### config.mk
export PLATFORM = ihp-sg13g2
export DESIGN_NAME = instruction_decoder
export DESIGN_NICKNAME = d
export VERILOG_FILES = /design/src/rtl/instruction_decoder.sv
export SDC_FILE = /design/constraint.sdc
export NUM_CORES = 1
export LEC_CHECK = 0
export CORE_AREA = 30 30 111 194
export CTS_BUF_LIST = sg13g2_buf_4 sg13g2_buf_8
export CTS_CLUSTER_DIAMETER = 80
export CTS_CLUSTER_SIZE = 4
export DETAILED_ROUTE_END_ITERATION = 10
export DIE_AREA = 0 0 141 224
export DONT_BUFFER_PORTS = 1
export HOLD_SLACK_MARGIN = 0.06
export PLACE_DENSITY = 0.77
export SLEW_MARGIN = 40
export SYNTH_ARGS = -nofsm -noshare
export SYNTH_HDL_FRONTEND = slang
export SYNTH_SLANG_ARGS = --single-unit
export TNS_END_PERCENT = 5
### constraint.sdc
create_clock -name clk -period 2.45 [get_ports clk]
set_input_delay 0.3675 -clock clk [delete_from_list [all_inputs] [get_ports clk]]
set_output_delay 0.3675 -clock clk [all_outputs]
set_load 0.03 [all_outputs]
### src/rtl/instruction_decoder.sv
// RV32I decode stage: turns the instruction-memory word into the registered
// control word consumed by control_unit, inserting bubbles and trapping illegal encodings.
module instruction_decoder (
    input  logic        clk,
    input  logic        rst,
    input  logic [29:0] pc,
    input  logic [31:0] inst_in,
    input  logic        block_inst,
    output logic [31:0] microcode_s0,
    output logic [24:0] instruction_data_s0,
    output logic        illegal_inst,
    output logic [29:0] illegal_pc
);

    localparam logic [6:0] OPC_LUI    = 7'b0110111;
    localparam logic [6:0] OPC_AUIPC  = 7'b0010111;
    localparam logic [6:0] OPC_JAL    = 7'b1101111;
    localparam logic [6:0] OPC_JALR   = 7'b1100111;
    localparam logic [6:0] OPC_BRANCH = 7'b1100011;
    localparam logic [6:0] OPC_LOAD   = 7'b0000011;
    localparam logic [6:0] OPC_STORE  = 7'b0100011;
    localparam logic [6:0] OPC_OP_IMM = 7'b0010011;
    localparam logic [6:0] OPC_OP     = 7'b0110011;
    localparam logic [6:0] OPC_FENCE  = 7'b0001111;

    localparam logic [1:0] A_PC    = 2'b01;
    localparam logic [1:0] B_REG   = 2'b00;
    localparam logic [1:0] B_IIMM  = 2'b01;
    localparam logic [1:0] B_SIMM  = 2'b10;
    localparam logic [1:0] B_UIMM  = 2'b11;

    localparam logic [2:0] F3_ADD  = 3'b000;
    localparam logic [2:0] F3_SLL  = 3'b001;
    localparam logic [2:0] F3_WORD = 3'b010;
    localparam logic [2:0] F3_SR   = 3'b101;
    localparam logic [6:0] F7_BASE = 7'b0000000;
    localparam logic [6:0] F7_ALT  = 7'b0100000;
    localparam logic [2:0] BC_ALWAYS = 3'b111;

    logic [6:0] opcode;
    logic [2:0] funct3;
    logic [6:0] funct7;

    assign opcode = inst_in[6:0];
    assign funct3 = inst_in[14:12];
    assign funct7 = inst_in[31:25];

    // Decoded control fields
    logic       check_rs1;
    logic       check_rs2;
    logic [1:0] a_sel;
    logic [1:0] b_sel;
    logic       a_to_alu;
    logic       b_to_alu;
    logic [3:0] alu_op;
    logic [2:0] branch_cond;
    logic       mem_we;
    logic       alu_out_to_mem_addr;
    logic       jump_if_branch;
    logic       mem_in_use;
    logic       reg_we;
    logic       up_to_reg;
    logic       alu_out_to_reg;
    logic       ret_addr_to_reg;
    logic       mem_data_out;
    logic       dec_illegal;
    logic [31:0] decoded_word;

    always_comb begin
        check_rs1           = 1'b0;
        check_rs2           = 1'b0;
        a_sel               = 2'b00;
        b_sel               = B_REG;
        a_to_alu            = 1'b0;
        b_to_alu            = 1'b0;
        alu_op              = 4'b0000;
        branch_cond         = 3'b000;
        mem_we              = 1'b0;
        alu_out_to_mem_addr = 1'b0;
        jump_if_branch      = 1'b0;
        mem_in_use          = 1'b0;
        reg_we              = 1'b0;
        up_to_reg           = 1'b0;
        alu_out_to_reg      = 1'b0;
        ret_addr_to_reg     = 1'b0;
        mem_data_out        = 1'b0;
        dec_illegal         = 1'b0;

        case (opcode)
            OPC_LUI: begin
                reg_we    = 1'b1;
                up_to_reg = 1'b1;
            end
            OPC_AUIPC: begin
                a_sel          = A_PC;
                b_sel          = B_UIMM;
                a_to_alu       = 1'b1;
                b_to_alu       = 1'b1;
                reg_we         = 1'b1;
                alu_out_to_reg = 1'b1;
            end
            OPC_JAL: begin
                branch_cond     = BC_ALWAYS;
                jump_if_branch  = 1'b1;
                reg_we          = 1'b1;
                ret_addr_to_reg = 1'b1;
            end
            OPC_JALR: begin
                check_rs1       = 1'b1;
                branch_cond     = BC_ALWAYS;
                jump_if_branch  = 1'b1;
                reg_we          = 1'b1;
                ret_addr_to_reg = 1'b1;
                dec_illegal     = (funct3 != F3_ADD);
            end
            OPC_BRANCH: begin
                check_rs1      = 1'b1;
                check_rs2      = 1'b1;
                jump_if_branch = 1'b1;
                // Compress funct3 into the control unit's dense condition code
                case (funct3)
                    3'b000:  branch_cond = 3'b001;
                    3'b001:  branch_cond = 3'b010;
                    3'b100:  branch_cond = 3'b011;
                    3'b101:  branch_cond = 3'b100;
                    3'b110:  branch_cond = 3'b101;
                    3'b111:  branch_cond = 3'b110;
                    default: dec_illegal = 1'b1;
                endcase
            end
            OPC_LOAD: begin
                check_rs1           = 1'b1;
                b_sel               = B_IIMM;
                a_to_alu            = 1'b1;
                b_to_alu            = 1'b1;
                alu_out_to_mem_addr = 1'b1;
                mem_in_use          = 1'b1;
                reg_we              = 1'b1;
                mem_data_out        = 1'b1;
                dec_illegal         = (funct3 != F3_WORD);
            end
            OPC_STORE: begin
                check_rs1           = 1'b1;
                check_rs2           = 1'b1;
                b_sel               = B_SIMM;
                a_to_alu            = 1'b1;
                b_to_alu            = 1'b1;
                alu_out_to_mem_addr = 1'b1;
                mem_in_use          = 1'b1;
                mem_we              = 1'b1;
                dec_illegal         = (funct3 != F3_WORD);
            end
            OPC_OP_IMM: begin
                check_rs1      = 1'b1;
                b_sel          = B_IIMM;
                a_to_alu       = 1'b1;
                b_to_alu       = 1'b1;
                reg_we         = 1'b1;
                alu_out_to_reg = 1'b1;
                alu_op         = {1'b0, funct3};
                // Only shifts constrain the upper bits; other forms carry immediate there
                if (funct3 == F3_SLL) begin
                    dec_illegal = (funct7 != F7_BASE);
                end else if (funct3 == F3_SR) begin
                    if (funct7 == F7_ALT) begin
                        alu_op[3] = 1'b1;
                    end else if (funct7 != F7_BASE) begin
                        dec_illegal = 1'b1;
                    end
                end
            end
            OPC_OP: begin
                check_rs1      = 1'b1;
                check_rs2      = 1'b1;
                b_sel          = B_REG;
                a_to_alu       = 1'b1;
                b_to_alu       = 1'b1;
                reg_we         = 1'b1;
                alu_out_to_reg = 1'b1;
                alu_op         = {1'b0, funct3};
                if (funct7 == F7_ALT && (funct3 == F3_ADD || funct3 == F3_SR)) begin
                    alu_op[3] = 1'b1;
                end else if (funct7 != F7_BASE) begin
                    dec_illegal = 1'b1;
                end
            end
            OPC_FENCE: begin
            end
            default: dec_illegal = 1'b1;
        endcase
    end

    assign decoded_word = {8'h00, mem_data_out, ret_addr_to_reg, alu_out_to_reg, up_to_reg,
                           reg_we, mem_in_use, jump_if_branch, alu_out_to_mem_addr, mem_we,
                           branch_cond, alu_op, b_to_alu, a_to_alu, b_sel, a_sel,
                           check_rs2, check_rs1};

    logic [29:0] pc_si_q, pc_si_d;
    logic        warmup_q, warmup_d;
    logic [31:0] microcode_q, microcode_d;
    logic [24:0] inst_data_q, inst_data_d;
    logic        illegal_q, illegal_d;
    logic [29:0] illegal_pc_q, illegal_pc_d;

    always_comb begin
        pc_si_d      = pc;
        warmup_d     = 1'b0;
        inst_data_d  = inst_in[31:7];
        illegal_d    = illegal_q;
        illegal_pc_d = illegal_pc_q;
        microcode_d  = decoded_word;

        // A bubble also masks illegal detection: the word is not being issued
        if (warmup_q || block_inst) begin
            microcode_d = 32'h0;
        end else if (dec_illegal) begin
            microcode_d = 32'h0;
            if (!illegal_q) begin
                illegal_d    = 1'b1;
                illegal_pc_d = pc_si_q;
            end
        end
    end

    always_ff @(posedge clk or posedge rst) begin
        if (rst) begin
            pc_si_q      <= '0;
            warmup_q     <= 1'b1;
            microcode_q  <= '0;
            inst_data_q  <= '0;
            illegal_q    <= 1'b0;
            illegal_pc_q <= '0;
        end else begin
            pc_si_q      <= pc_si_d;
            warmup_q     <= warmup_d;
            microcode_q  <= microcode_d;
            inst_data_q  <= inst_data_d;
            illegal_q    <= illegal_d;
            illegal_pc_q <= illegal_pc_d;
        end
    end

    assign microcode_s0        = microcode_q;
    assign instruction_data_s0 = inst_data_q;
    assign illegal_inst        = illegal_q;
    assign illegal_pc          = illegal_pc_q;

endmodule
# ---- After elaboration in Yosys (flattened, before gate mapping)
# Index checks and enable logic that the tools add are counted.
dict set report totals {
  regBits 119
  latchBits 0
  mem_bits_rw 0
  rom_bits 0
  in_bits 65
  output_inout_bits 88
  word_cells 73
  memories 0
}
dict set report classes {
  addsub 0
  multipliers 0
  div_mod_pow 0
  magnitude_cmp 0
  eq_ne 17
  shift 0
  mux 29
  bitwise_logic 2
  reduce_logical 19
}
# operator n
set op_table {}
lappend op_table {{2-to-1 mux 24 bit} 2}
lappend op_table {{equality test 7 x 6 -> 1 bit, second input constant} 4}
lappend op_table {{2-to-1 mux 1 bit} 22}
lappend op_table {{equality test 7 bit, second input constant} 3}
lappend op_table {{one-hot mux 3 bit (6 select lines)} 1}
lappend op_table {{equality test 7 x 5 -> 1 bit, second input constant} 2}
lappend op_table {{equality test 3 bit, second input constant} 4}
lappend op_table {{OR reduction 6 bit} 2}
lappend op_table {{OR reduction 3 bit} 3}
lappend op_table {{one-hot mux 4 bit (2 select lines)} 1}
lappend op_table {{equality test 7 x 2 -> 1 bit, second input constant} 1}
lappend op_table {{equality test 7 x 4 -> 1 bit, second input constant} 1}
lappend op_table {{nonzero test 7 bit} 1}
lappend op_table {{OR reduction 7 bit} 1}
lappend op_table {{one-hot mux 1 bit (6 select lines)} 1}
lappend op_table {{one-hot mux 2 bit (3 select lines)} 1}
lappend op_table {{one-hot mux 3 bit (2 select lines)} 1}
lappend op_table {{OR reduction 2 bit} 3}
lappend op_table {{OR reduction 5 bit} 1}
lappend op_table {{OR reduction 4 bit} 1}
lappend op_table {{equality test 3 x 1 -> 1 bit, second input constant} 1}
lappend op_table {{logical NOT 3 bit} 1}
lappend op_table {{!= test 3 x 2 -> 1 bit, second input constant} 1}
lappend op_table {{AND reduction 3 bit} 1}
lappend op_table {{other kinds (5)} 7}

# ---- Depth between registers and ports, before layout
# Gate-level depths: netlist of the first run.
dict set report depth {
  word_depth 8
  ltp_mapped 8
  depth_no_buf 6
}

# ---- Least setup slack after synthesis of the first run
# No wires, ideal clock.
dict set report synth_timing {
  path_kind {input to register}
  startpoint {input port inst_in[5]}
  endpoint {register illegal_pc_q[0] (netlist: illegal_pc[0])}
  setup_time_ps 122
  arrival_time_ps 1328
  t_required_ps 2328
  slack_ps 999
  cell_stages 8
  n_path_buf 2
  path_cell_list {buf_8 > nand3b_1 > nor2_1 > a221oi_1 > nand2_2 > o21ai_1 > buf_8 > mux2_1}
}
dict set report synth_via {
  elab_chain_len 4
  elab_cells_between_ends 14
  cone_classes {eq/ne (10); mux (1); reduce/logical (3)}
}
# item line_no
set synth_rtl {}
lappend synth_rtl {{start, declared} 7} ;# input logic [31:0] inst_in,
lappend synth_rtl {{equality test 7 x 4 -> 1 bit, or another cell as far along} 89} ;# case (opcode)
lappend synth_rtl {{OR reduction 4 bit (no line) / OR reduction 2 bit (equally long branches)} n/a}
lappend synth_rtl {{one-hot mux 1 bit (6 select lines) (*)} 89}
lappend synth_rtl {{AND reduction 3 bit (no line) (*)} n/a}
lappend synth_rtl {{end signal, assigned} 239} ;# illegal_pc_q <= illegal_pc_d;
lappend synth_rtl {{end, declared} 203} ;# logic [29:0] illegal_pc_q, illegal_pc_d;
# Mark *: on every way between the ends. The rest lies on a longest branch, timed or not.
# A chain may end at the register's enable or synchronous reset.

# ---- Worst setup path in the final report of the first run
dict set report layout_timing {
  startpoint {input port inst_in[12]}
  endpoint {register illegal_pc_q[12] (netlist: illegal_pc[12])}
}
dict set report layout_via {
  elab_chain_len 6
  elab_cells_between_ends 17
  cone_classes {eq/ne (6); mux (5); reduce/logical (6)}
}
# item line_no
set layout_rtl {}
lappend layout_rtl {{parallel branches: the longest is 4 deep, another holds OR reduction 6 bit} n/a}
lappend layout_rtl {{one-hot mux 1 bit (6 select lines) (*)} 89}
lappend layout_rtl {{AND reduction 3 bit (no line) (*)} n/a}
# Mark *: on every way between the ends.

==> results of run 1 <==
## power breakdown
group | internal (uW) | switching, uW
combinational | 56.5 | 56.6
clock | 510 | 384
sequential | 2530 | 180
total | 3090 | 621
## state kept, by name, summed over array words and instances (netlist names)
name and cells:
instruction_data_s0 25, microcode_s0 21, illegal_pc 30, warmup_q 1
illegal_inst 1, pc_si_q 30
## cell usage in the layout, fill, tap and decap left out, drive strengths merged
cell,count
nand2b,7
nand3,5
tiehi,1
nor3,8
a21oi,7
o21ai,9
inv,13
nand4,1
and4,1
and3,1
a221oi,1
a21o,1
nor2b,2
nor4,10
dfrbpq,108
or2,2
nand2,9
nand3b,1
and2,2
tielo,9
mux2,30
nor2,22
buf,38
or3,1
## final cells by class
type	count	area [um^2]	area share, %
Sequential cell	108	5291	71.84
Multi-Input combinational cell	120	1375	18.67
Clock buffer	17	401.0	5.445
Timing Repair Buffer	21	154.2	2.094
Tie cell	10	72.58	0.9855
Inverter	9	48.99	0.6652
Clock inverter	4	21.77	0.2956
## worst min-delay path by stage
| stage | from | end | cells past startpoint |
|---|---|---|---|
| finish | inst_in[14] | instruction_data_s0[7] | 0 |
| global route | inst_in[13] | instruction_data_s0[6] | 0 |
| CTS | inst_in[13] | instruction_data_s0[6] | 0 |
| detailed placement | pc_si_q[23] | illegal_pc[23] | 1 |
| global placement | pc_si_q[15] | illegal_pc[15] | 1 |
| floorplan | pc_si_q[0] | illegal_pc[0] | 1 |
## worst reg2reg max path, delay by kind of cell (launching register included)
| kind | cells | stage delay [ns] |
|---|---|---|
| compound gates | 1 | 0.23 |
| buf+inv | 1 | 0.25 |
| flops | 1 | 0.18 |
| mux | 1 | 0.18 |
| simple gates | 2 | 0.27 |
## through the flow
step                      worst slack (ns)  hold WS [ns]  std cells
after CTS                           0.8517        0.1479        289
after global placement              0.6997        0.2903        268
after detailed placement            0.5997        0.2929        268
after global routing                0.7242        0.1392        289
after floorplan                    0.01943        0.2887        267
final                               0.8765        0.1630        289
## per-layer routing
layer / wire (um) / part of all wire [%]
Metal5: 0 / 0
Metal2: 5444 / 41
Metal4: 312 / 2.3
Metal3: 7624 / 57
## kinds of logic (layout without fill, tap and decap cells)
family / Yosys count / count (layout)
AND/OR/NAND/NOR: 72 / 72
buffers and inverters: 29 / 51
AO/OA/AOI/OAI: 18 / 18
other: 2 / 10
flip-flops: 108 / 108
multiplexers: 30 / 30
==> impl_metrics.yaml, run 1 <==
run_status:
  status: "complete, but fails checks"
  violations: "fanout limit"
pwr:
  power_density_nw_per_um2: 504.2
  leakage_uw: 0.4093
  power_uw: 3713
  vdd_ir_drop_max_v: 0.002676
die:
  dieArea_um2: 31580
  start_util_pct: 53.13
  nWellTaps: 0
  core_um2: 13110
  ios: 153
  rows: 43
  die_h_um: 224
  die_w_um: 141
cts:
  cts_sinks: 108
  clk_pin_slew_ns: 0.04
  clockBufferDepth: 2
  htree_levels: 4
  numCtsBuffers: 17
  post_cts_resized: 0
  cts-root-buf: "buf_8"
  cts_setup_buffers: 0
  cts_tree: "built"
  clk_latency_ns: 0.23
  cts_hold_buf: 0
placed_design:
  gp_congestion: 0.6158
  io_buffers: 0
  dpl.hpwl_um: 11290
  placed_cell_area_um2: 6942
job:
  maxCapViolCount: 0
drt:
  wl_per_cell_um: 46.30
  via_per_inst: 6.619
  dr.pass1.iters: 4
  drt_iter0_drc: 84
  drc_errors: 0
  postRouteAntennaNets: 0
  via_count: 1913
  wl_um: 13380
sta:
  min_period_over_period_pct: 64.22
  hold_viol_final: 0
  clock_skew_ns: 0.006827
  fin_crit_ns: 1.574
  setup_violations: 0
  rsz0062_at_grt: "false"
  fanout_violations: 1
  tightest_slew_ns: 0.4232
  fmaxAchievable_mhz: 635.5
  fin_setup_tns_ns: 0
  slew_headroom_pct: 83.12
  drv_slew: 0
critical_path:
  cp.depth: 7
  crit_end: "illegal_pc[12]"
  reg2reg_depth: 5
  path_max_fanout: 8
  cp-startpoint: "inst_in[12]"
  path_buf_inv: 1
  r2r-start: "warmup_q"
  start_kind: "primary input"
  rrSetupSlack_ns: 1.21
  crit_chain: "nor2_2 > o21ai_1 > a221oi_1 > nand2_2 > o21ai_1 > buf_1 > mux2_1"
  crit_type: "primary input to register"
  r2r-end: "illegal_pc[12]"
  crit_path_frequent_cell: "o21ai_1"
  crit_path_end_kind: "register"
  max_stage_delay_ns: 0.37
  crit_family: "compound AO/OA/AOI/OAI gates"
  slowest_stage: "o21ai_1"
  crit_required_ns: 2.56
  worstPathArrival_ns: 1.68
global_routing:
  grt_util_metal2_pct: 11.60
  grt-ovfl-total: 0
  grt_util_all_layers_pct: 5.763
  antenna_found_initial: 0
  metal4_usage_pct: 0
  grt.busiest_layer: "Metal2"
  gr-usage-metal3_pct: 11.38
  grt_pass1_vias: 2006
  grt_max_degree: 17
  grt_first_pass_wirelength_um: 18340
yosys:
  synth-simple-area-share_pct: 9.380
  synth.ff_latch_count: 108
  yosysMostFrequentCell: "dfrbpq_1"
  synth_compound_area_share_pct: 2.553
  yosys.area.top_type: "dfrbpq_1"
  syn_inst: 259
  synth-seq-area-share_pct: 75.98
  yosysTopAreaCellShare_pct: 75.98
  synthTopCellsByArea: "dfrbpq_1, mux2_1, nor2_1, buf_8, nor4_1"
  synth_ff_type: "dfrbpq_1"
  synth_xor_xnor_area_share_pct: 0
  syn_area_per_cell_um2: 26.89
  muxShareOfSynthArea_pct: 7.817
  synth_warnings: 1
  ys_types: 30
  synth_comb_area_leader: "simple AND/OR/NAND/NOR gates"
  synth_common_cells: "dfrbpq_1, mux2_1, nor2_1"
  syn_area_um2: 6964
cells_and_area:
  final_util_pct: 56.19
  fin_area_um2: 7365
  antennaDiodeCount: 0
  fillCellCount: 631
  layout-drive-gt1-share_pct: 8.651
  fin_nets: 352
  area_delta_synth_final_pct: 5.758
hold_path:
  holdCritPathClass: "primary input to register"
Note: power is estimated with default switching activity, not from simulation.
==> run 2: changes to the inputs <==
--- a/config.mk
+++ b/config.mk
@@ -5,15 +5,15 @@
 export SDC_FILE = /design/constraint.sdc
 export NUM_CORES = 1
 export LEC_CHECK = 0
-export CORE_AREA = 30 30 111 194
+export CORE_AREA = 30 30 107 186
 export CTS_BUF_LIST = sg13g2_buf_4 sg13g2_buf_8
 export CTS_CLUSTER_DIAMETER = 80
 export CTS_CLUSTER_SIZE = 4
 export DETAILED_ROUTE_END_ITERATION = 10
-export DIE_AREA = 0 0 141 224
+export DIE_AREA = 0 0 137 216
 export DONT_BUFFER_PORTS = 1
 export HOLD_SLACK_MARGIN = 0.06
-export PLACE_DENSITY = 0.77
+export PLACE_DENSITY = 0.81
 export SLEW_MARGIN = 40
 export SYNTH_ARGS = -nofsm -noshare
 export SYNTH_HDL_FRONTEND = slang
==> constraint.sdc (replaced) <==
create_clock -name clk -period 1.5 [get_ports clk]
set_input_delay 0.225 -clock clk [delete_from_list [all_inputs] [get_ports clk]]
set_output_delay 0.225 -clock clk [all_outputs]
set_load 0.03 [all_outputs]
==> impl_metrics.yaml, run 2 (synthesis results as in run 1) <==
critical_path:
  cp.depth: 8
  crit_chain: "inv_1 > o21ai_1 > a221oi_1 > nand2_2 > o21ai_1 > buf_8 > buf_2 > mux2_1"
  crit_end: "illegal_pc[10]"
  path_buf_inv: 3
  worstPathArrival_ns: 1.27
  r2r-end: "illegal_pc[10]"
  start_kind: "primary input"
  crit_path_frequent_cell: "o21ai_1"
  reg2reg_depth: 6
  cp-startpoint: "inst_in[2]"
  rrSetupSlack_ns: 0.43
  crit_family: "compound AO/OA/AOI/OAI gates"
  r2r-start: "warmup_q"
  path_max_fanout: 12
  crit_type: "primary input to register"
  slowest_stage: "mux2_1"
  crit_required_ns: 1.61
  crit_path_end_kind: "register"
  max_stage_delay_ns: 0.19
run_status:
  violations: "fanout limit"
  status: "complete, but fails checks"
sta:
  fin_setup_tns_ns: 0
  drv_slew: 0
  tightest_slew_ns: 0.3418
  min_period_over_period_pct: 77.57
  hold_viol_final: 0
  fin_crit_ns: 1.164
  slew_headroom_pct: 86.37
  rsz0062_at_grt: "false"
  clock_skew_ns: 0.006553
  setup_violations: 0
  fmaxAchievable_mhz: 859.4
  fanout_violations: 1
pwr:
  switchingPower_uw: 1039
  vdd_ir_drop_max_v: 0.004095
  p_int_uw: 5132
  power_density_nw_per_um2: 737.8
  comb_power_share_pct: 4.6
  power_frac_clock_pct: 23.8
  seqPwrFrac_pct: 71.6
  power_uw: 6171
  netSwitchingFraction_pct: 16.84
  leakage_uw: 0.2936
cts:
  clockBufferDepth: 2
  cts-root-buf: "buf_8"
  post_cts_resized: 0
  cts_sinks: 108
  htree_levels: 4
  clk_pin_slew_ns: 0.03
  cts_tree: "built"
  numCtsBuffers: 17
  clk_latency_ns: 0.23
global_routing:
  metal4_usage_pct: 0
  grt.busiest_layer: "Metal2"
  grt_first_pass_wirelength_um: 21480
  gr-usage-metal3_pct: 12.48
  grt_util_metal2_pct: 15.94
  antenna_found_initial: 0
  grt_max_degree: 17
  grt_pass1_vias: 2368
  grt_util_all_layers_pct: 7.020
  grt-ovfl-total: 0
cells_and_area:
  fillCellCount: 442
  multi_input_area_um2: 1375
  fin_area_um2: 8364
  final_common_cell: "dfrbpq_1"
  layout-drive-gt1-share_pct: 8.547
  area_delta_synth_final_pct: 20.11
  fin_nets: 414
  final_util_pct: 70.72
  antennaDiodeCount: 0
  final_cell_mix: "dfrbpq_1, dlygate4sd3_1, mux2_1, nor2_1, buf_1"
  seq_area_um2: 5291
placed_design:
  gp_congestion: 0.6139
  io_buffers: 0
  dpl.hpwl_um: 11190
  placed_cell_area_um2: 6995
die:
  dieArea_um2: 29590
  nWellTaps: 0
  core_um2: 11830
  die_w_um: 137
  die_h_um: 216
  rows: 41
  start_util_pct: 58.87
  ios: 153
drt:
  drt_iter0_drc: 171
  via_per_inst: 6.254
  dr.pass1.iters: 4
  via_count: 2195
  drc_errors: 0
  wl_um: 15090
  postRouteAntennaNets: 0
  wl_per_cell_um: 42.98
hold_path:
  holdCritPathClass: "primary input to register"
  min_path_cells: 1
job:
  maxCapViolCount: 0
## run 2: area by class of cell
cell class / instances / share of cell area (%)
clock inverters: 4 / 0.2603
clock buffers: 17 / 4.794
inverters: 9 / 0.6074
flip-flops and latches: 108 / 63.25
repair buffers: 83 / 13.77
multi-input cells: 120 / 16.44
tie cells: 10 / 0.8677
## run 2: worst register-to-register path: cells and delay by family, from the launching register on
kind / cells / stage delay (ns)
muxes: 1 / 0.16
DFF: 1 / 0.18
buffers and inverters: 2 / 0.25
and+or+nand+nor: 2 / 0.27
AOI/OAI and AO/OA: 1 / 0.09
## run 2: power groups by stage
stage                     sequential, uW  combinational [uW]  clock, uW
after global placement              4460                 177          0
after floorplan                     4400                 167          0
after CTS                           4430                 277       1490
after global routing                4450                 310       1590
after detailed placement            4470                 185          0
final                               4420                 285       1470
## run 2: worst min path at each step
stage | from | end | slack, ns
floorplan | inst_in[7] | instruction_data_s0[0] | 0.26
global placement | inst_in[24] | instruction_data_s0[17] | 0.26
detailed placement | inst_in[15] | instruction_data_s0[8] | 0.26
CTS | inst_in[5] | microcode_s0[4] | 0.06
global route | inst_in[5] | microcode_s0[20] | 0.07
finish | inst_in[5] | microcode_s0[20] | 0.09
## run 2: stage by stage
step                      setup slack [ns]  hold WS (ns)  std cells
after floorplan                     0.1215        0.2572        267
final                               0.3364       0.09305        351
after global placement              0.1417        0.2575        272
after global routing                0.2909       0.07462        351
after CTS                           0.3436       0.06110        350
after detailed placement            0.1064        0.2576        272
## run 2: routing by layer
| layer | wire [um] | up-vias |
|---|---|---|
| Metal3 | 7760 | 45 |
| Metal2 | 7069 | 1018 |
| Metal4 | 257 | 0 |
| Metal1 | - | 1132 |
| Metal5 | 0 | - |
## run 2: what timing repair did
item	in CTS	in global routing
setup buffers	0	0
hold endpoints to repair	57	1
hold buffers	57	1
==> run 3: changes to the inputs <==
--- a/config.mk
+++ b/config.mk
@@ -5,15 +5,16 @@
 export SDC_FILE = /design/constraint.sdc
 export NUM_CORES = 1
 export LEC_CHECK = 0
-export CORE_AREA = 30 30 107 186
+export ABC_AREA = 1
+export CORE_AREA = 30 30 109 189
 export CTS_BUF_LIST = sg13g2_buf_4 sg13g2_buf_8
 export CTS_CLUSTER_DIAMETER = 80
 export CTS_CLUSTER_SIZE = 4
 export DETAILED_ROUTE_END_ITERATION = 10
-export DIE_AREA = 0 0 137 216
+export DIE_AREA = 0 0 139 219
 export DONT_BUFFER_PORTS = 1
 export HOLD_SLACK_MARGIN = 0.06
-export PLACE_DENSITY = 0.81
+export PLACE_DENSITY = 0.8
 export SLEW_MARGIN = 40
 export SYNTH_ARGS = -nofsm -noshare
 export SYNTH_HDL_FRONTEND = slang
==> constraint.sdc (replaced) <==
create_clock -name clk -period 1.1 [get_ports clk]
set_input_delay 0.165 -clock clk [delete_from_list [all_inputs] [get_ports clk]]
set_output_delay 0.165 -clock clk [all_outputs]
set_load 0.03 [all_outputs]
==> impl_metrics.yaml, run 3 <==
drt:
  wl_per_cell_um: 37.14
  via_per_inst: 6.050
  drt-metal2-wl_um: 8986
  via_count: 2904
  dr.pass1.iters: 4
  metal3_length_um: 8127
  wl_metal4_um: 715
  drc_errors: 0
  wl_um: 17830
  postRouteAntennaNets: 0
  drt_iter0_drc: 257
critical_path:
  crit_path_end_kind: "register"
  slowest_stage: "nand4_1"
  path_max_fanout: 8
  max_stage_delay_ns: 0.16
  crit_path_frequent_cell: "nand2_2"
  crit_required_ns: 1.20
  r2r-start: "warmup_q"
  worstPathArrival_ns: 1.26
  cp-startpoint: "inst_in[1]"
  start_kind: "primary input"
  crit_chain: "nand2_2 > nor2_2 > nand3_1 > buf_4 > nor2_2 > nand2_1 > nand2_1 > nand2_2 > nand2_2 > buf_8 > buf_4 > nand4_1 > nand2_2"
  rrSetupSlack_ns: 0.03
  crit_type: "primary input to register"
pwr:
  leakage_uw: 0.2779
  vdd_ir_drop_max_v: 0.01084
  power_density_nw_per_um2: 920.4
yosys:
  syn_area_um2: 7249
  ys_types: 24
  yosysTopAreaCellShare_pct: 72.99
  synth.ff_latch_count: 108
  syn_area_per_cell_um2: 21.38
  synth_warnings: 1
  synth_common_cells: "dfrbpq_1, nand2_1, nand4_1"
  synthTopCellsByArea: "dfrbpq_1, nand2_1, nand4_1, nand3_1, buf_1"
  yosysMostFrequentCell: "dfrbpq_1"
  synth-seq-area-share_pct: 72.99
  synth_ff_type: "dfrbpq_1"
  yosys.area.top_type: "dfrbpq_1"
  syn_inst: 339
cells_and_area:
  layout-drive-gt1-share_pct: 20.83
  final_util_pct: 74.99
  final_common_cell: "dfrbpq_1"
  fillCellCount: 490
  fin_area_um2: 9371
  area_delta_synth_final_pct: 29.29
  multi_input_area_um2: 1684
  antennaDiodeCount: 0
  seq_area_um2: 5291
  fin_nets: 543
  final_cell_mix: "dfrbpq_1, buf_1, dlygate4sd3_1, nand2_1, nand2_2"
cts:
  cts-root-buf: "buf_8"
  cts_sinks: 108
  clockBufferDepth: 2
  clk_pin_slew_ns: 0.03
  cts_tree: "built"
  htree_levels: 4
  numCtsBuffers: 17
  clk_latency_ns: 0.23
sta:
  min_period_over_period_pct: 105.3
  tightest_slew_ns: 0.3150
  fin_setup_tns_ns: -0.6202
  fin_crit_ns: 1.159
  rsz0062_at_grt: "true"
  holdWs_ns: 0.1147
  worst_slack_ns: -0.05863
  fmaxAchievable_mhz: 863.1
  clock_skew_ns: 0.003234
  setup_violations: 30
  drv_slew: 0
  fanout_violations: 1
  hold_viol_final: 0
  slew_headroom_pct: 87.44
global_routing:
  grt_pass1_vias: 2851
  grt_util_all_layers_pct: 7.686
  antenna_found_initial: 0
  grt-ovfl-total: 0
  grt_first_pass_wirelength_um: 24410
  grt_max_degree: 17
hold_path:
  holdCritPathClass: "primary input to register"
  min_from: "block_inst"
die:
  start_util_pct: 58.00
  core_um2: 12500
  die_h_um: 219
  dieArea_um2: 30440
  nWellTaps: 0
  rows: 42
  ios: 153
  die_w_um: 139
job:
  maxCapViolCount: 0
placed_design:
  placed_cell_area_um2: 7697
  dpl.hpwl_um: 12510
  gp_congestion: 0.6128
  io_buffers: 0
run_status:
  violations: "fanout limit, setup timing"
  status: "complete, but fails checks"
-- run 3: report_power, final --
| group | switching [uW] | internal (uW) |
|---|---|---|
| clock network | 911 | 1140 |
| logic | 238 | 247 |
| registers | 441 | 5650 |
-- run 3: critical path: cells and delay by family --
family	cells	cell delay, ns
simple gates	10	0.78
buf+inv	3	0.32
-- run 3: area by class of cell --
class | count | share of cell area [%]
sequential | 108 | 56.46
multi-input combinational | 178 | 17.97
inverter | 26 | 1.762
clock buffer | 17 | 4.279
clock inverter | 4 | 0.2323
tie | 10 | 0.7744
timing repair buffer | 137 | 18.53
-- run 3: path summary, 6_finish.rpt --
kind / endpoint / cells after the start
max: illegal_pc[4] / 13
min: microcode_s0[11] / 3
max reg2reg: illegal_pc[4] / 5
min reg2reg: illegal_pc[23] / 2
max in group asynchronous: illegal_pc[25] / 3
min in group asynchronous: pc_si_q[9] / 2
-- run 3: metal layers --
layer	GRT usage, %	share of wire [%]	vias up
Metal3	12.37	46	115
Metal2	19.06	50	1327
Metal4	0.05979	4.0	0
Metal1	-	-	1462
Metal5	0	0	-
-- run 3: through the flow --
step	std cells	setup slack [ns]	power (uW)
floorplan	347	-0.04861	6245
global placement	399	-0.1301	6398
detailed placement	399	-0.2352	6434
CTS	475	0.007991	8558
global route	480	-0.1318	8873
finish	480	-0.05863	8626
-- run 3: cell families (layout without fill, tap and decap cells) --
kind of cell | count (synthesis) | after routing | share of synthesized area, %
other | 2 | 10 | 0.2003
buffers and inverters | 51 | 184 | 5.782
and+or+nand+nor | 166 | 166 | 19.47
AOI/OAI and AO/OA | 12 | 12 | 1.552
DFF | 108 | 108 | 72.99
-- run 3: repair_timing --
item	CTS	global route
hold buffers	55	0
endpoints found under the setup margin	2	44
hold endpoints to repair	56	0
pin swaps	0	11
setup buffers	0	6
gates resized for setup	1	58
gates cloned	0	0
